### src/rtl/core_defs.sv
// rtl/core_defs.sv - shared widths, ALU opcode encodings and forwarding helper for the 8-bit core
package core_defs;

  localparam int DW = 8;
  localparam int AW = 12;
  localparam int RW = 3;

  typedef enum logic [2:0] {
    ALU_ADD  = 3'd0,
    ALU_ADDC = 3'd1,
    ALU_SUB  = 3'd2,
    ALU_SUBC = 3'd3,
    ALU_AND  = 3'd4,
    ALU_OR   = 3'd5,
    ALU_XOR  = 3'd6,
    ALU_PASS = 3'd7
  } alu_fn_e;

  // aluOp[3] swaps operand B for the immediate; IMM|PASS is the MOVI opcode
  localparam int         ALU_IMM_BIT = 3;
  localparam logic [3:0] ALU_MOVI    = 4'hF;

  function automatic logic [DW-1:0] fwd_pick(
    input logic [RW-1:0] idx,
    input logic          mem_wr,
    input logic [RW-1:0] mem_rd,
    input logic [DW-1:0] mem_data,
    input logic          wb_wr,
    input logic [RW-1:0] wb_rd,
    input logic [DW-1:0] wb_data,
    input logic [DW-1:0] reg_data
  );
    logic [DW-1:0] val;
    val = reg_data;
    if (idx != '0) begin
      if (mem_wr && (mem_rd == idx)) begin
        val = mem_data;
      end else if (wb_wr && (wb_rd == idx)) begin
        val = wb_data;
      end
    end
    return val;
  endfunction

endpackage

### src/rtl/exe_stage_if.sv
// rtl/exe_stage_if.sv - ID/EXE inputs, forwarding sources and EXE/MEM outputs of the execute stage
interface exe_stage_if;
  import core_defs::*;

  logic          regWr_IN;
  logic          memRd_IN;
  logic          memWr_IN;
  logic          cWr_IN;
  logic          zWr_IN;
  logic [3:0]    aluOp_IN;
  logic [RW-1:0] rd_IN;
  logic [RW-1:0] rs_IN;
  logic [RW-1:0] rt_IN;
  logic [DW-1:0] immConst_IN;
  logic [DW-1:0] regData1_IN;
  logic [DW-1:0] regData2_IN;
  logic [DW-1:0] brDisp_IN;
  logic [AW-1:0] pcPlus1_IN;

  logic          fwdMemRegWr_IN;
  logic          fwdWbRegWr_IN;
  logic [RW-1:0] fwdMemRd_IN;
  logic [RW-1:0] fwdWbRd_IN;
  logic [DW-1:0] fwdMemData_IN;
  logic [DW-1:0] fwdWbData_IN;

  logic          regWr_OUT;
  logic          memRd_OUT;
  logic          memWr_OUT;
  logic [RW-1:0] rd_OUT;
  logic [DW-1:0] aluRes_OUT;
  logic [DW-1:0] storeData_OUT;
  logic [AW-1:0] brTarget_OUT;
  logic          cFlag_OUT;
  logic          zFlag_OUT;

  modport master (
    output regWr_IN, memRd_IN, memWr_IN, cWr_IN, zWr_IN, aluOp_IN,
    output rd_IN, rs_IN, rt_IN, immConst_IN, regData1_IN, regData2_IN,
    output brDisp_IN, pcPlus1_IN,
    output fwdMemRegWr_IN, fwdWbRegWr_IN, fwdMemRd_IN, fwdWbRd_IN,
    output fwdMemData_IN, fwdWbData_IN,
    input  regWr_OUT, memRd_OUT, memWr_OUT, rd_OUT, aluRes_OUT,
    input  storeData_OUT, brTarget_OUT, cFlag_OUT, zFlag_OUT
  );

  modport slave (
    input  regWr_IN, memRd_IN, memWr_IN, cWr_IN, zWr_IN, aluOp_IN,
    input  rd_IN, rs_IN, rt_IN, immConst_IN, regData1_IN, regData2_IN,
    input  brDisp_IN, pcPlus1_IN,
    input  fwdMemRegWr_IN, fwdWbRegWr_IN, fwdMemRd_IN, fwdWbRd_IN,
    input  fwdMemData_IN, fwdWbData_IN,
    output regWr_OUT, memRd_OUT, memWr_OUT, rd_OUT, aluRes_OUT,
    output storeData_OUT, brTarget_OUT, cFlag_OUT, zFlag_OUT
  );

endinterface

### src/rtl/alu8.sv
// rtl/alu8.sv - combinational 8-bit ALU; carry is bit 8 of a 9-bit sum
module alu8
  import core_defs::*;
(
  input  logic [DW-1:0] a,
  input  logic [DW-1:0] b,
  input  logic          cin,
  input  alu_fn_e       op,
  output logic [DW-1:0] res,
  output logic          cout,
  output logic          zero
);

  logic [DW:0] sum;

  // SUBC uses cin as "no borrow", so A+~B+cin gives carry=1 when no borrow occurs
  always_comb begin
    sum = '0;
    case (op)
      ALU_ADD:  sum = {1'b0, a} + {1'b0, b};
      ALU_ADDC: sum = {1'b0, a} + {1'b0, b} + {{DW{1'b0}}, cin};
      ALU_SUB:  sum = {1'b0, a} + {1'b0, ~b} + (DW+1)'(1);
      ALU_SUBC: sum = {1'b0, a} + {1'b0, ~b} + {{DW{1'b0}}, cin};
      ALU_AND:  sum = {1'b0, a & b};
      ALU_OR:   sum = {1'b0, a | b};
      ALU_XOR:  sum = {1'b0, a ^ b};
      ALU_PASS: sum = {1'b0, b};
      default:  sum = '0;
    endcase
  end

  assign res  = sum[DW-1:0];
  assign cout = sum[DW];
  assign zero = (sum[DW-1:0] == '0);

endmodule

### src/rtl/exe_stage.sv
// rtl/exe_stage.sv - execute stage: operand forwarding, ALU, C/Z flags and the EXE/MEM register
module exe_stage
  import core_defs::*;
(
  input  logic         clk,
  input  logic         rst,
  input  logic         stall,
  input  logic         flush,
  exe_stage_if.slave   bus
);

  logic [DW-1:0] op_a;
  logic [DW-1:0] op_b_fwd;
  logic [DW-1:0] op_b;
  logic [DW-1:0] alu_res;
  logic          alu_cout;
  logic          alu_zero;
  logic [AW-1:0] br_disp_ext;

  logic          regWr_q, regWr_d;
  logic          memRd_q, memRd_d;
  logic          memWr_q, memWr_d;
  logic [RW-1:0] rd_q, rd_d;
  logic [DW-1:0] aluRes_q, aluRes_d;
  logic [DW-1:0] storeData_q, storeData_d;
  logic [AW-1:0] brTarget_q, brTarget_d;
  logic          cFlag_q, cFlag_d;
  logic          zFlag_q, zFlag_d;

  assign op_a = fwd_pick(bus.rs_IN, bus.fwdMemRegWr_IN, bus.fwdMemRd_IN, bus.fwdMemData_IN,
                         bus.fwdWbRegWr_IN, bus.fwdWbRd_IN, bus.fwdWbData_IN, bus.regData1_IN);
  assign op_b_fwd = fwd_pick(bus.rt_IN, bus.fwdMemRegWr_IN, bus.fwdMemRd_IN, bus.fwdMemData_IN,
                             bus.fwdWbRegWr_IN, bus.fwdWbRd_IN, bus.fwdWbData_IN, bus.regData2_IN);
  assign op_b = bus.aluOp_IN[ALU_IMM_BIT] ? bus.immConst_IN : op_b_fwd;
  assign br_disp_ext = {{(AW-DW){bus.brDisp_IN[DW-1]}}, bus.brDisp_IN};

  alu8 u_alu (
    .a    (op_a),
    .b    (op_b),
    .cin  (cFlag_q),
    .op   (alu_fn_e'(bus.aluOp_IN[2:0])),
    .res  (alu_res),
    .cout (alu_cout),
    .zero (alu_zero)
  );

  // A flushed instruction still flows through but loses its side effects: no writes, no flag update
  always_comb begin
    regWr_d     = regWr_q;
    memRd_d     = memRd_q;
    memWr_d     = memWr_q;
    rd_d        = rd_q;
    aluRes_d    = aluRes_q;
    storeData_d = storeData_q;
    brTarget_d  = brTarget_q;
    cFlag_d     = cFlag_q;
    zFlag_d     = zFlag_q;
    if (!stall) begin
      regWr_d     = bus.regWr_IN && !flush;
      memRd_d     = bus.memRd_IN && !flush;
      memWr_d     = bus.memWr_IN && !flush;
      rd_d        = bus.rd_IN;
      aluRes_d    = alu_res;
      storeData_d = op_b_fwd;
      brTarget_d  = bus.pcPlus1_IN + br_disp_ext;
      if (!flush) begin
        if (bus.cWr_IN) cFlag_d = alu_cout;
        if (bus.zWr_IN) zFlag_d = alu_zero;
      end
    end
  end

  always_ff @(posedge clk) begin
    if (rst) begin
      regWr_q     <= 1'b0;
      memRd_q     <= 1'b0;
      memWr_q     <= 1'b0;
      rd_q        <= '0;
      aluRes_q    <= '0;
      storeData_q <= '0;
      brTarget_q  <= '0;
      cFlag_q     <= 1'b0;
      zFlag_q     <= 1'b0;
    end else begin
      regWr_q     <= regWr_d;
      memRd_q     <= memRd_d;
      memWr_q     <= memWr_d;
      rd_q        <= rd_d;
      aluRes_q    <= aluRes_d;
      storeData_q <= storeData_d;
      brTarget_q  <= brTarget_d;
      cFlag_q     <= cFlag_d;
      zFlag_q     <= zFlag_d;
    end
  end

  assign bus.regWr_OUT     = regWr_q;
  assign bus.memRd_OUT     = memRd_q;
  assign bus.memWr_OUT     = memWr_q;
  assign bus.rd_OUT        = rd_q;
  assign bus.aluRes_OUT    = aluRes_q;
  assign bus.storeData_OUT = storeData_q;
  assign bus.brTarget_OUT  = brTarget_q;
  assign bus.cFlag_OUT     = cFlag_q;
  assign bus.zFlag_OUT     = zFlag_q;

endmodule

### src/flat_wrapper.sv
// flat-port wrapper written by rule: the top's interface ports become plain ports
module exe_stage_flat import core_defs::*;
  (clk, rst, stall, flush, bus_regWr_IN, bus_memRd_IN, bus_memWr_IN, bus_cWr_IN, bus_zWr_IN, bus_aluOp_IN, bus_rd_IN, bus_rs_IN, bus_rt_IN, bus_immConst_IN, bus_regData1_IN, bus_regData2_IN, bus_brDisp_IN, bus_pcPlus1_IN, bus_fwdMemRegWr_IN, bus_fwdWbRegWr_IN, bus_fwdMemRd_IN, bus_fwdWbRd_IN, bus_fwdMemData_IN, bus_fwdWbData_IN, bus_regWr_OUT, bus_memRd_OUT, bus_memWr_OUT, bus_rd_OUT, bus_aluRes_OUT, bus_storeData_OUT, bus_brTarget_OUT, bus_cFlag_OUT, bus_zFlag_OUT);
  exe_stage_if bus_i ();
  input  logic clk;
  input  logic rst;
  input  logic stall;
  input  logic flush;
  input wire logic [$bits(bus_i.regWr_IN)-1:0] bus_regWr_IN;
  input wire logic [$bits(bus_i.memRd_IN)-1:0] bus_memRd_IN;
  input wire logic [$bits(bus_i.memWr_IN)-1:0] bus_memWr_IN;
  input wire logic [$bits(bus_i.cWr_IN)-1:0] bus_cWr_IN;
  input wire logic [$bits(bus_i.zWr_IN)-1:0] bus_zWr_IN;
  input wire logic [$bits(bus_i.aluOp_IN)-1:0] bus_aluOp_IN;
  input wire logic [$bits(bus_i.rd_IN)-1:0] bus_rd_IN;
  input wire logic [$bits(bus_i.rs_IN)-1:0] bus_rs_IN;
  input wire logic [$bits(bus_i.rt_IN)-1:0] bus_rt_IN;
  input wire logic [$bits(bus_i.immConst_IN)-1:0] bus_immConst_IN;
  input wire logic [$bits(bus_i.regData1_IN)-1:0] bus_regData1_IN;
  input wire logic [$bits(bus_i.regData2_IN)-1:0] bus_regData2_IN;
  input wire logic [$bits(bus_i.brDisp_IN)-1:0] bus_brDisp_IN;
  input wire logic [$bits(bus_i.pcPlus1_IN)-1:0] bus_pcPlus1_IN;
  input wire logic [$bits(bus_i.fwdMemRegWr_IN)-1:0] bus_fwdMemRegWr_IN;
  input wire logic [$bits(bus_i.fwdWbRegWr_IN)-1:0] bus_fwdWbRegWr_IN;
  input wire logic [$bits(bus_i.fwdMemRd_IN)-1:0] bus_fwdMemRd_IN;
  input wire logic [$bits(bus_i.fwdWbRd_IN)-1:0] bus_fwdWbRd_IN;
  input wire logic [$bits(bus_i.fwdMemData_IN)-1:0] bus_fwdMemData_IN;
  input wire logic [$bits(bus_i.fwdWbData_IN)-1:0] bus_fwdWbData_IN;
  output wire logic [$bits(bus_i.regWr_OUT)-1:0] bus_regWr_OUT;
  output wire logic [$bits(bus_i.memRd_OUT)-1:0] bus_memRd_OUT;
  output wire logic [$bits(bus_i.memWr_OUT)-1:0] bus_memWr_OUT;
  output wire logic [$bits(bus_i.rd_OUT)-1:0] bus_rd_OUT;
  output wire logic [$bits(bus_i.aluRes_OUT)-1:0] bus_aluRes_OUT;
  output wire logic [$bits(bus_i.storeData_OUT)-1:0] bus_storeData_OUT;
  output wire logic [$bits(bus_i.brTarget_OUT)-1:0] bus_brTarget_OUT;
  output wire logic [$bits(bus_i.cFlag_OUT)-1:0] bus_cFlag_OUT;
  output wire logic [$bits(bus_i.zFlag_OUT)-1:0] bus_zFlag_OUT;
  assign bus_i.regWr_IN = bus_regWr_IN;
  assign bus_i.memRd_IN = bus_memRd_IN;
  assign bus_i.memWr_IN = bus_memWr_IN;
  assign bus_i.cWr_IN = bus_cWr_IN;
  assign bus_i.zWr_IN = bus_zWr_IN;
  assign bus_i.aluOp_IN = bus_aluOp_IN;
  assign bus_i.rd_IN = bus_rd_IN;
  assign bus_i.rs_IN = bus_rs_IN;
  assign bus_i.rt_IN = bus_rt_IN;
  assign bus_i.immConst_IN = bus_immConst_IN;
  assign bus_i.regData1_IN = bus_regData1_IN;
  assign bus_i.regData2_IN = bus_regData2_IN;
  assign bus_i.brDisp_IN = bus_brDisp_IN;
  assign bus_i.pcPlus1_IN = bus_pcPlus1_IN;
  assign bus_i.fwdMemRegWr_IN = bus_fwdMemRegWr_IN;
  assign bus_i.fwdWbRegWr_IN = bus_fwdWbRegWr_IN;
  assign bus_i.fwdMemRd_IN = bus_fwdMemRd_IN;
  assign bus_i.fwdWbRd_IN = bus_fwdWbRd_IN;
  assign bus_i.fwdMemData_IN = bus_fwdMemData_IN;
  assign bus_i.fwdWbData_IN = bus_fwdWbData_IN;
  assign bus_regWr_OUT = bus_i.regWr_OUT;
  assign bus_memRd_OUT = bus_i.memRd_OUT;
  assign bus_memWr_OUT = bus_i.memWr_OUT;
  assign bus_rd_OUT = bus_i.rd_OUT;
  assign bus_aluRes_OUT = bus_i.aluRes_OUT;
  assign bus_storeData_OUT = bus_i.storeData_OUT;
  assign bus_brTarget_OUT = bus_i.brTarget_OUT;
  assign bus_cFlag_OUT = bus_i.cFlag_OUT;
  assign bus_zFlag_OUT = bus_i.zFlag_OUT;
  exe_stage u_core (.clk(clk), .rst(rst), .stall(stall), .flush(flush), .bus(bus_i));
endmodule
### config.mk
export PLATFORM = ihp-sg13g2
export DESIGN_NAME = exe_stage_flat
export DESIGN_NICKNAME = d
export VERILOG_FILES = /design/src/rtl/core_defs.sv /design/src/rtl/exe_stage_if.sv /design/src/rtl/alu8.sv /design/src/rtl/exe_stage.sv /design/src/flat_wrapper.sv
export SDC_FILE = /design/constraint.sdc
export NUM_CORES = 1
export LEC_CHECK = 0
export BUFFER_PORTS_ARGS = -buffer_cell sg13g2_buf_2
export CORE_AREA = 18 18 156 159
export DETAILED_ROUTE_END_ITERATION = 7
export DIE_AREA = 0 0 174 177
export PLACE_DENSITY = 0.72
export SLEW_MARGIN = 10
export SYNTH_ARGS = -nofsm -noshare
export SYNTH_HDL_FRONTEND = slang
export SYNTH_HIERARCHICAL = 1
export SYNTH_SLANG_ARGS = --single-unit
export TNS_END_PERCENT = 5
### constraint.sdc
create_clock -name clk -period 9.05 [get_ports clk]
set_input_delay 0.905 -clock clk [delete_from_list [all_inputs] [get_ports clk]]
set_output_delay 0.905 -clock clk [all_outputs]
set_load 0.01 [all_outputs]
==> metrics.txt, run 1 <==
# TYPE chip_impl_metric gauge
chip_impl_info{name="run_status",value="complete, no violations"} 1
chip_impl_metric{name="first_iter_violations",unit=""} 364
chip_impl_metric{name="cts_buffers",unit=""} 9
chip_impl_metric{name="fin_worst_hold_slack",unit="ps"} 295
chip_impl_metric{name="cap_violations",unit=""} 0
chip_impl_metric{name="drive_above_1_share",unit=""} 0.162
chip_impl_metric{name="timing.critical_path.required",unit="ps"} 9090
chip_impl_metric{name="vias_in_the_first_global_route",unit=""} 5842
chip_impl_metric{name="io_buffer_count",unit=""} 125
chip_impl_info{name="critPathKind",value="primary input to flip-flop"} 1
chip_impl_metric{name="clk_path_buf_depth",unit=""} 2
chip_impl_metric{name="avgRoutedWirePerCell",unit="um"} 24.7
chip_impl_info{name="hp-class",value="flip-flop to flip-flop"} 1
chip_impl_metric{name="drv_fanout",unit=""} 0
chip_impl_metric{name="final_non_filler_cells",unit=""} 933
chip_impl_metric{name="dr_total_vias",unit=""} 5939
chip_impl_metric{name="fin_crit",unit="ps"} 4260
chip_impl_metric{name="fp-row-count",unit=""} 37
chip_impl_info{name="rsz_0062_raised_after_global_routing",value="no"} 1
chip_impl_metric{name="compound_gate_fraction_of_synth_area",unit=""} 0.224
chip_impl_info{name="cts_tree",value="done"} 1
chip_impl_metric{name="antenna_diode_count",unit=""} 0
chip_impl_metric{name="yosysSeqAreaShare",unit=""} 0.190
chip_impl_metric{name="design.core.area",unit="um^2"} 19300
chip_impl_metric{name="setup_violations",unit=""} 0
chip_impl_metric{name="timing.final.max_slew_violations",unit=""} 0
chip_impl_metric{name="postSynthRegisterBits",unit=""} 36
chip_impl_metric{name="aggregate_global_route_resource_usage",unit=""} 0.0992
chip_impl_info{name="min_from",value="u_core/bus.brTarget_OUT[10]"} 1
chip_impl_metric{name="nWellTaps",unit=""} 0
chip_impl_metric{name="power.ir.vdd_worst",unit="mV"} 2.32
chip_impl_metric{name="h-tree-depth",unit=""} 3
chip_impl_metric{name="max_fanout_on_critical_path",unit=""} 8
chip_impl_metric{name="pwr-share-clk",unit=""} 0.205
chip_impl_metric{name="share_seq_of_total_power",unit=""} 0.397
chip_impl_info{name="layout.cells.most_common",value="sg13g2_buf_2"} 1
chip_impl_info{name="timing.critical_path.from_type",value="primary input"} 1
chip_impl_metric{name="boundaryPins",unit=""} 126
chip_impl_metric{name="wire_length_on_metal2",unit="um"} 10900
chip_impl_metric{name="report.final.hold_viol_count",unit=""} 0
chip_impl_metric{name="timing_worst_slew_pin_value",unit="ps"} 585
chip_impl_metric{name="min_path_cells",unit=""} 2
chip_impl_metric{name="syn_area",unit="um^2"} 9290
chip_impl_info{name="worst_setup_path_end_kind",value="flip-flop"} 1
chip_impl_metric{name="overflow",unit=""} 0
chip_impl_metric{name="finClkSkew",unit="ps"} 3.13
chip_impl_metric{name="wl",unit="um"} 23100
chip_impl_metric{name="intPower",unit="uW"} 401
chip_impl_metric{name="antenna_left",unit=""} 0
chip_impl_metric{name="path_clk_slew",unit="ps"} 30
chip_impl_metric{name="final_min_period_over_clock_period",unit=""} 0.471
chip_impl_info{name="mostFrequentLayoutCells",value="sg13g2_buf_2, sg13g2_nand2_1, sg13g2_o21ai_1, sg13g2_a21oi_1"} 1
chip_impl_metric{name="worst-endpoint-arrival",unit="ps"} 4300
chip_impl_metric{name="xor_and_xnor_fraction_of_the_mapped_netlist_area",unit=""} 0.0828
chip_impl_metric{name="grt_max_degree",unit=""} 9
chip_impl_metric{name="cts_setup_buffers",unit=""} 0
chip_impl_metric{name="first_pass_iters",unit=""} 5
chip_impl_metric{name="switchingPower",unit="uW"} 186
chip_impl_metric{name="power.share.switching",unit=""} 0.317
chip_impl_metric{name="routed-wl-metal4",unit="um"} 1060
chip_impl_metric{name="antenna_found_initial",unit=""} 0
chip_impl_metric{name="via_per_inst",unit=""} 6.37
chip_impl_metric{name="reg2reg_slack",unit="ps"} 7130
chip_impl_metric{name="final.setup.worst_slack",unit="ps"} 4790
chip_impl_metric{name="detailed_place.area",unit="um^2"} 10500
chip_impl_metric{name="fin_tns_setup",unit="ps"} 0
chip_impl_metric{name="rr_worst_depth",unit=""} 13
chip_impl_metric{name="power_share_of_the_combinational_group",unit=""} 0.399
chip_impl_metric{name="pre_cts_ws",unit="ps"} 4660
chip_impl_metric{name="cell_count_post_placement",unit=""} 920
chip_impl_info{name="r2r-start",value="u_core/bus.cFlag_OUT"} 1
chip_impl_metric{name="synth_warnings",unit=""} 5
chip_impl_metric{name="layout.core_utilization",unit=""} 0.555
chip_impl_info{name="r2r-end",value="u_core/bus.zFlag_OUT"} 1
chip_impl_info{name="hold_path_end",value="u_core/bus.brTarget_OUT[10]"} 1
chip_impl_metric{name="numClockSinks",unit=""} 36
chip_impl_metric{name="cts-resized-gates",unit=""} 0
chip_impl_metric{name="grt_pass1_wl",unit="um"} 36300
chip_impl_metric{name="synth-simple-area-share",unit=""} 0.328
chip_impl_metric{name="post_synthesis_instance_total",unit=""} 763
chip_impl_metric{name="width_of_the_die",unit="um"} 174
chip_impl_metric{name="synthDistinctLibCells",unit=""} 40
chip_impl_metric{name="detailroute.wirelength.metal3",unit="um"} 11100
chip_impl_metric{name="stdcell_area",unit="um^2"} 10700
chip_impl_metric{name="power-per-cell-area",unit="nW/um^2"} 55.0
chip_impl_info{name="synth_comb_area_leader",value="simple AND/OR/NAND/NOR gates"} 1
chip_impl_metric{name="detail_route.drc_violations",unit=""} 0
chip_impl_metric{name="fp.dieArea",unit="um^2"} 30800
chip_impl_metric{name="syn_area_per_cell",unit="um^2"} 12.2
chip_impl_metric{name="max_clock_freq",unit="MHz"} 235
chip_impl_info{name="clock-root-buffer",value="sg13g2_buf_8"} 1
chip_impl_metric{name="syn2layout_area_growth",unit="%"} 15.1
chip_impl_metric{name="muxShareOfSynthArea",unit=""} 0.0938
chip_impl_metric{name="timing.slew.headroom",unit=""} 0.767
chip_impl_metric{name="clk-insertion-delay-late",unit="ps"} 170
chip_impl_metric{name="gp_congestion",unit=""} 0.612
chip_impl_metric{name="floorplan.die.height",unit="um"} 177
chip_impl_metric{name="ctsHoldBuffers",unit=""} 0
chip_impl_metric{name="hpwl_after_dpl",unit="um"} 19400
chip_impl_metric{name="total_power",unit="uW"} 588
chip_impl_metric{name="layout.nets",unit=""} 1021
chip_impl_metric{name="p_leak",unit="nW"} 580
chip_impl_metric{name="initial_core_util",unit=""} 0.482
## cell usage after synthesis, drive strengths merged
library cell	count	area, um^2
nand2	107	777
o21ai	73	662
a21oi	67	613
buf	59	624
nor2	59	439
mux2	48	871
dfrbpq	36	1760
xnor2	36	523
nand3	31	281
a221oi	28	406
nor3	26	258
inv	24	132
nand2b	24	218
a21o	20	254
nor4	18	250
xor2	17	247
nor2b	16	149
and2	15	138
a22oi	13	141
nand4	11	120
nand3b	10	127
or2	9	83.5
or3	6	78.0
or4	5	72.6
and3	2	25.4
and4	2	29.0
tiehi	1	7.26
## worst max path at each step
stage                  from              endpoint  slack (ps)  cells after the start
6_report       bus_rt_IN[0]  u_core/bus.zFlag_OUT        4790                     20
5_1_grt        bus_rt_IN[0]  u_core/bus.zFlag_OUT        4570                     20
4_1_cts        bus_rt_IN[0]  u_core/bus.zFlag_OUT        4840                     20
3_5_place_dp   bus_rt_IN[0]  u_core/bus.zFlag_OUT        4660                     20
3_3_place_gp   bus_rt_IN[0]  u_core/bus.zFlag_OUT        4740                     20
2_1_floorplan  bus_rt_IN[1]  u_core/bus.zFlag_OUT        5580                     22
## layout make-up
class / count / area [um^2]
clock buffers: 9 / 212
clock inverters: 4 / 21.8
fillers: 1167 / 8570
inverters: 24 / 132
multi-input cells: 643 / 6760
flip-flops and latches: 36 / 1760
tie cells: 36 / 261
repair buffers: 181 / 1540
## power groups by stage
stage	registers, mW	logic [mW]	clock network (mW)
after global placement	0.235	0.230	0
after floorplan	0.237	0.171	0
after global routing	0.234	0.258	0.130
final	0.233	0.234	0.120
after CTS	0.233	0.232	0.122
after detailed placement	0.235	0.231	0
## sequential cells by signal, summed over array words and instances (netlist names)
register	cells
u_core/bus.zFlag_OUT	1
u_core/bus.memRd_OUT	1
u_core/bus.rd_OUT	3
u_core/bus.brTarget_OUT	12
u_core/bus.storeData_OUT	8
u_core/bus.cFlag_OUT	1
u_core/bus.aluRes_OUT	8
u_core/bus.regWr_OUT	1
u_core/bus.memWr_OUT	1
## kinds of logic (layout without fill, tap and decap cells)
kind of cell / Yosys count / count (layout)
other: 1 / 36
AND/OR/NAND/NOR: 341 / 341
flip-flops: 36 / 36
buffers and inverters: 83 / 218
multiplexers: 48 / 48
XOR/XNOR: 53 / 53
AO/OA/AOI/OAI: 201 / 201
## routing by layer
layer   up-vias  share of wire  global-route usage
Metal1     3023              -                   -
Metal5        -        0.00082                   0
Metal3      192           0.48               0.167
Metal4        2          0.046             0.00299
Metal2     2722           0.47               0.236
## critical path: stages
cell             delay, ps
sg13g2_buf_2            70
sg13g2_xnor2_1          90
sg13g2_nand4_1         100
sg13g2_a21oi_1          90
sg13g2_o21ai_1         410
sg13g2_mux2_1          280
sg13g2_mux2_1          190
sg13g2_buf_1           150
sg13g2_a22oi_1         220
sg13g2_nor2_2          140
sg13g2_a221oi_1        420
sg13g2_a21oi_1         190
sg13g2_o21ai_1         170
sg13g2_a21o_1          140
sg13g2_nand4_1         160
sg13g2_xnor2_1         120
sg13g2_o21ai_1         110
sg13g2_nor4_2          160
sg13g2_nand3_1          90
sg13g2_a21oi_1          80
(Power assumes the default switching activity.)
==> run 2, diff against run 1 <==
--- a/config.mk
+++ b/config.mk
@@ -9,7 +9,7 @@
 export CORE_AREA = 18 18 156 159
 export DETAILED_ROUTE_END_ITERATION = 7
 export DIE_AREA = 0 0 174 177
-export PLACE_DENSITY = 0.72
+export PLACE_DENSITY = 0.75
 export SLEW_MARGIN = 10
 export SYNTH_ARGS = -nofsm -noshare
 export SYNTH_HDL_FRONTEND = slang
==> constraint.sdc (replaced) <==
create_clock -name clk -period 3.4 [get_ports clk]
set_input_delay 0.34 -clock clk [delete_from_list [all_inputs] [get_ports clk]]
set_output_delay 0.34 -clock clk [all_outputs]
set_load 0.01 [all_outputs]
==> metrics.txt, run 2 (synthesis results as in run 1) <==
# TYPE chip_impl_metric gauge
chip_impl_metric{name="final_min_period_over_clock_period",unit=""} 0.939
chip_impl_metric{name="syn2layout_area_growth",unit="%"} 17.3
chip_impl_metric{name="grt_max_degree",unit=""} 9
chip_impl_info{name="cts_tree",value="done"} 1
chip_impl_metric{name="timing.critical_path.required",unit="ps"} 3440
chip_impl_metric{name="max_clock_freq",unit="MHz"} 313
chip_impl_metric{name="hpwl_after_dpl",unit="um"} 19400
chip_impl_metric{name="fp.dieArea",unit="um^2"} 30800
chip_impl_metric{name="antenna_left",unit=""} 0
chip_impl_metric{name="first_pass_iters",unit=""} 5
chip_impl_metric{name="fin_crit",unit="ps"} 3190
chip_impl_metric{name="grt_pass1_wl",unit="um"} 36600
chip_impl_metric{name="clk_path_buf_depth",unit=""} 2
chip_impl_metric{name="drive_above_1_share",unit=""} 0.164
chip_impl_metric{name="detailroute.wirelength.metal3",unit="um"} 9980
chip_impl_metric{name="max_fanout_on_critical_path",unit=""} 6
chip_impl_metric{name="first_iter_violations",unit=""} 506
chip_impl_info{name="top_usage_layer",value="Metal2"} 1
chip_impl_metric{name="fin_tns_setup",unit="ps"} 0
chip_impl_info{name="hp-class",value="flip-flop to flip-flop"} 1
chip_impl_info{name="layout.cells.most_common",value="sg13g2_buf_2"} 1
chip_impl_metric{name="timing.final.max_slew_violations",unit=""} 0
chip_impl_metric{name="detail_route.drc_violations",unit=""} 0
chip_impl_metric{name="avgRoutedWirePerCell",unit="um"} 24.1
chip_impl_metric{name="nWellTaps",unit=""} 0
chip_impl_metric{name="layout.nets",unit=""} 1046
chip_impl_metric{name="floorplan.die.height",unit="um"} 177
chip_impl_metric{name="clk-insertion-delay-late",unit="ps"} 170
chip_impl_metric{name="wl",unit="um"} 23100
chip_impl_metric{name="grt_util_metal2",unit=""} 0.258
chip_impl_metric{name="metal3_demand_to_capacity_share_in_global_routing",unit=""} 0.154
chip_impl_metric{name="wire_length_on_metal2",unit="um"} 12200
chip_impl_metric{name="width_of_the_die",unit="um"} 174
chip_impl_metric{name="worst-endpoint-arrival",unit="ps"} 3240
chip_impl_metric{name="timing_worst_slew_pin_value",unit="ps"} 416
chip_impl_metric{name="p_leak",unit="nW"} 565
chip_impl_metric{name="routed-wl-metal4",unit="um"} 855
chip_impl_metric{name="drv_fanout",unit=""} 0
chip_impl_metric{name="design.core.area",unit="um^2"} 19300
chip_impl_metric{name="timing.slew.headroom",unit=""} 0.834
chip_impl_metric{name="antenna_diode_count",unit=""} 0
chip_impl_metric{name="report.final.hold_viol_count",unit=""} 0
chip_impl_metric{name="setup_violations",unit=""} 0
chip_impl_metric{name="h-tree-depth",unit=""} 3
chip_impl_metric{name="boundaryPins",unit=""} 126
chip_impl_metric{name="numClockSinks",unit=""} 36
chip_impl_info{name="mostFrequentLayoutCells",value="sg13g2_buf_2, sg13g2_nand2_1, sg13g2_buf_1, sg13g2_o21ai_1, sg13g2_a21oi_1"} 1
chip_impl_metric{name="via_per_inst",unit=""} 6.20
chip_impl_metric{name="gp_congestion",unit=""} 0.572
chip_impl_metric{name="initial_core_util",unit=""} 0.482
chip_impl_metric{name="ctsHoldBuffers",unit=""} 0
chip_impl_metric{name="power.ir.vdd_worst",unit="mV"} 1.47
chip_impl_metric{name="aggregate_global_route_resource_usage",unit=""} 0.100
chip_impl_metric{name="largest_register_ffs",unit=""} 12
chip_impl_metric{name="fp-row-count",unit=""} 37
chip_impl_metric{name="fin_worst_hold_slack",unit="ps"} 299
chip_impl_info{name="run_status",value="complete, no violations"} 1
chip_impl_metric{name="cts_buffers",unit=""} 9
chip_impl_info{name="worst_setup_path_end_kind",value="flip-flop"} 1
chip_impl_info{name="clock-root-buffer",value="sg13g2_buf_8"} 1
chip_impl_metric{name="io_buffer_count",unit=""} 125
chip_impl_info{name="timing.critical_path.from_type",value="primary input"} 1
chip_impl_metric{name="power-per-cell-area",unit="nW/um^2"} 145
chip_impl_metric{name="overflow",unit=""} 0
chip_impl_metric{name="antenna_found_initial",unit=""} 0
chip_impl_metric{name="vias_in_the_first_global_route",unit=""} 5882
chip_impl_metric{name="path_clk_slew",unit="ps"} 30
chip_impl_metric{name="finClkSkew",unit="ps"} 1.42
chip_impl_metric{name="cap_violations",unit=""} 0
chip_impl_metric{name="use_metal4",unit=""} 0.00254
chip_impl_info{name="critPathKind",value="primary input to flip-flop"} 1
chip_impl_metric{name="dr_total_vias",unit=""} 5944
==> run 2: worst max-delay path: stages <==
cell             delay, ps
sg13g2_buf_2            70
sg13g2_xnor2_1          90
sg13g2_nand4_1         170
sg13g2_buf_1           120
sg13g2_buf_1           130
sg13g2_mux2_1          150
sg13g2_mux2_1          130
sg13g2_mux2_1          190
sg13g2_buf_1           130
sg13g2_nor2b_1         130
sg13g2_a221oi_1         70
sg13g2_buf_1           130
sg13g2_nor2_2          150
sg13g2_a221oi_1        140
sg13g2_nor4_2          230
sg13g2_nand3b_1        160
sg13g2_xor2_1          130
sg13g2_o21ai_1         110
sg13g2_or4_1           230
sg13g2_nor4_2           90
sg13g2_nand3_1          90
sg13g2_a21oi_1          70
==> run 2: layout make-up <==
cell class,instances,area [um^2]
timing repair buffer,206,1740
tie,36,261
inverter,24,132
multi-input combinational,643,6760
sequential,36,1760
clock inverter,4,21.8
clock buffer,9,212
fill,1169,8370
==> run 2: power breakdown <==
| group | internal, mW | total, mW | switching (mW) |
|---|---|---|---|
| Sequential | 0.612 | 0.622 | 0.0105 |
| Clock | 0.197 | 0.316 | 0.118 |
| Combinational | 0.271 | 0.642 | 0.371 |
| Total | 1.08 | 1.58 | 0.500 |
==> run 2: routing by layer <==
layer   part of all wire  vias to the layer above
Metal3              0.43                      158
Metal5                 0                        -
Metal4             0.037                        0
Metal2              0.53                     2713
Metal1                 -                     3073
==> run 2: metrics by stage <==
stage	power [mW]	instance area, um^2	util	instances	setup WS, ps
global placement	1.25	10600	0.549	936	3.09
detailed placement	1.25	10600	0.549	936	-27.3
finish	1.58	10900	0.566	958	206
floorplan	1.09	9540	-	798	494
CTS	1.57	10800	0.561	949	159
global route	1.67	10900	0.566	958	-11.3
==> run 2: timing repair <==
| action | CTS | global route |
|---|---|---|
| setup endpoints to repair | 0 | 4 |
| setup buffers | 0 | 9 |
| resized for setup | 0 | 2 |
==> run 2: final timing paths <==
path	start	to	depth (start not counted)	slack, ps
max	bus_rt_IN[0]	u_core/bus.zFlag_OUT	22	210
min	u_core/bus.brTarget_OUT[5]	u_core/bus.brTarget_OUT[5]	2	300
max reg2reg	u_core/bus.cFlag_OUT	u_core/bus.zFlag_OUT	12	1680
min reg2reg	u_core/bus.brTarget_OUT[5]	u_core/bus.brTarget_OUT[5]	2	300
==> run 3, diff against run 2 <==
==> constraint.sdc (replaced) <==
create_clock -name clk -period 3.4 [get_ports clk]
set_input_delay 0.17 -clock clk [delete_from_list [all_inputs] [get_ports clk]]
set_output_delay 0.17 -clock clk [all_outputs]
set_load 0.01 [all_outputs]
==> metrics.txt, run 3 (synthesis results as in run 1) <==
# TYPE chip_impl_metric gauge
chip_impl_info{name="run_status",value="complete, no violations"} 1
chip_impl_metric{name="nWellTaps",unit=""} 0
chip_impl_metric{name="report.final.hold_viol_count",unit=""} 0
chip_impl_metric{name="ctsHoldBuffers",unit=""} 0
chip_impl_info{name="worst_path_dominant_cell_family",value="compound AO/OA/AOI/OAI gates"} 1
chip_impl_info{name="layout.cells.most_common",value="sg13g2_buf_2"} 1
chip_impl_metric{name="fin_tns_setup",unit="ps"} 0
chip_impl_metric{name="largest_register_ffs",unit=""} 12
chip_impl_info{name="worst_setup_path_end_kind",value="flip-flop"} 1
chip_impl_metric{name="power.ir.vdd_worst",unit="mV"} 2.67
chip_impl_metric{name="io_buffer_count",unit=""} 125
chip_impl_info{name="critPathKind",value="primary input to flip-flop"} 1
chip_impl_metric{name="floorplan.die.height",unit="um"} 177
chip_impl_metric{name="boundaryPins",unit=""} 126
chip_impl_metric{name="drv_fanout",unit=""} 0
chip_impl_metric{name="clk-insertion-delay-late",unit="ps"} 170
chip_impl_info{name="rsz_0062_raised_after_global_routing",value="no"} 1
chip_impl_info{name="crit_path_cell_trace",value="buf_2 -> xnor2_1 -> nand4_1 -> buf_1 -> mux2_1 -> mux2_1 -> mux2_1 -> buf_1 -> nand2_1 -> a21oi_1 -> a221oi_1 -> buf_1 -> and2_1 -> a221oi_1 -> a221oi_1 -> nor3_2 -> xnor2_1 -> o21ai_1 -> nor4_2 -> nand3_1 -> a21oi_1"} 1
chip_impl_metric{name="final_min_period_over_clock_period",unit=""} 0.926
chip_impl_metric{name="width_of_the_die",unit="um"} 174
chip_impl_metric{name="syn2layout_area_growth",unit="%"} 16.4
chip_impl_info{name="mostFrequentLayoutCells",value="sg13g2_buf_2, sg13g2_nand2_1, sg13g2_o21ai_1, sg13g2_buf_1, sg13g2_a21oi_1"} 1
chip_impl_info{name="r2r-start",value="u_core/bus.cFlag_OUT"} 1
chip_impl_metric{name="fp-row-count",unit=""} 37
chip_impl_metric{name="wl",unit="um"} 23300
chip_impl_metric{name="setup_violations",unit=""} 0
chip_impl_metric{name="finClkSkew",unit="ps"} 2.05
chip_impl_metric{name="cts_buffers",unit=""} 9
chip_impl_metric{name="detail_route.drc_violations",unit=""} 0
chip_impl_metric{name="avgRoutedWirePerCell",unit="um"} 24.5
chip_impl_metric{name="design.core.area",unit="um^2"} 19300
chip_impl_info{name="clock-root-buffer",value="sg13g2_buf_8"} 1
chip_impl_metric{name="vias_in_the_first_global_route",unit=""} 5857
chip_impl_metric{name="timing_worst_slew_pin_value",unit="ps"} 398
chip_impl_metric{name="initial_core_util",unit=""} 0.482
chip_impl_metric{name="layout.nets",unit=""} 1037
chip_impl_metric{name="reg2reg_slack",unit="ps"} 1520
chip_impl_metric{name="max_fanout_on_critical_path",unit=""} 8
chip_impl_metric{name="numClockSinks",unit=""} 36
chip_impl_metric{name="timing.slew.headroom",unit=""} 0.841
chip_impl_metric{name="first_iter_violations",unit=""} 393
chip_impl_info{name="cp-startpoint",value="bus_rt_IN[0]"} 1
chip_impl_metric{name="worst-endpoint-arrival",unit="ps"} 3190
chip_impl_metric{name="h-tree-depth",unit=""} 3
chip_impl_metric{name="worst_path_largest_cell_delay",unit="ps"} 330
chip_impl_metric{name="overflow",unit=""} 0
chip_impl_metric{name="path_clk_slew",unit="ps"} 30
chip_impl_metric{name="dr_total_vias",unit=""} 5938
chip_impl_info{name="cts_tree",value="done"} 1
chip_impl_metric{name="fp.dieArea",unit="um^2"} 30800
chip_impl_metric{name="p_leak",unit="nW"} 567
chip_impl_info{name="min_from",value="bus_rd_IN[2]"} 1
chip_impl_metric{name="via_per_inst",unit=""} 6.26
chip_impl_metric{name="timing.final.max_slew_violations",unit=""} 0
chip_impl_metric{name="antenna_left",unit=""} 0
chip_impl_metric{name="hpwl_after_dpl",unit="um"} 19800
chip_impl_metric{name="critical_path.n_buffers_inverters",unit=""} 4
chip_impl_metric{name="first_pass_iters",unit=""} 5
chip_impl_metric{name="grt_pass1_wl",unit="um"} 36800
chip_impl_metric{name="cts-resized-gates",unit=""} 0
chip_impl_metric{name="grt_max_degree",unit=""} 9
chip_impl_metric{name="total_power",unit="mW"} 1.57
chip_impl_metric{name="gp_congestion",unit=""} 0.580
chip_impl_metric{name="antenna_diode_count",unit=""} 0
chip_impl_metric{name="cts_setup_buffers",unit=""} 0
chip_impl_metric{name="antenna_found_initial",unit=""} 0
chip_impl_metric{name="detailed_place.area",unit="um^2"} 10600
chip_impl_metric{name="max_clock_freq",unit="MHz"} 318
chip_impl_metric{name="timing.critical_path.required",unit="ps"} 3440
chip_impl_metric{name="drive_above_1_share",unit=""} 0.160
chip_impl_info{name="timing.critical_path.from_type",value="primary input"} 1
chip_impl_metric{name="aggregate_global_route_resource_usage",unit=""} 0.101
chip_impl_metric{name="cap_violations",unit=""} 0
chip_impl_metric{name="clk_path_buf_depth",unit=""} 2
chip_impl_metric{name="power-per-cell-area",unit="nW/um^2"} 145
chip_impl_metric{name="fin_crit",unit="ps"} 3150
chip_impl_info{name="hp-class",value="primary input to flip-flop"} 1
chip_impl_info{name="library_cell_contributing_the_largest_single_delay_on_the_critical_path",value="sg13g2_a221oi_1"} 1
chip_impl_metric{name="stdcell_area",unit="um^2"} 10800
run 3: final cells by class:
cell class,instances,area [um^2]
Timing Repair Buffer,197,1660
Fill cell,1181,8460
Clock buffer,9,212
Tie cell,36,261
Inverter,24,132
Clock inverter,4,21.8
Sequential cell,36,1760
Multi-Input combinational cell,643,6760
run 3: worst min-delay path, delay by kind of cell:
kind	cells	cell delay, ps
compound gates	1	50
buf+inv	1	60
simple gates	1	40
run 3: power by group:
group,internal (mW),switching [mW]
Clock,0.197,0.115
Sequential,0.612,0.00979
Combinational,0.265,0.374
Total,1.07,0.498
run 3: worst paths after layout:
kind | depth (start not counted) | to
max | 21 | u_core/bus.zFlag_OUT
min | 3 | u_core/bus.rd_OUT[2]
max reg2reg | 13 | u_core/bus.zFlag_OUT
min reg2reg | 2 | u_core/bus.rd_OUT[0]
run 3: routing by layer:
layer,vias up,wire (um),GRT usage
Metal4,0,1040,0.00239
Metal3,202,10200,0.156
Metal5,-,0,0
Metal2,2680,12100,0.260
Metal1,3056,-,-
run 3: per-stage QoR:
stage / utilization / setup WS [ps] / instances / hold slack [ps]
2_1_floorplan: - / 664 / 798 / 284
3_3_place_gp: 0.549 / 188 / 935 / 288
3_5_place_dp: 0.549 / 68.8 / 935 / 278
4_1_cts: 0.561 / 250 / 948 / 171
5_1_grt: 0.561 / 16.5 / 949 / 172
6_report: 0.561 / 253 / 949 / 182
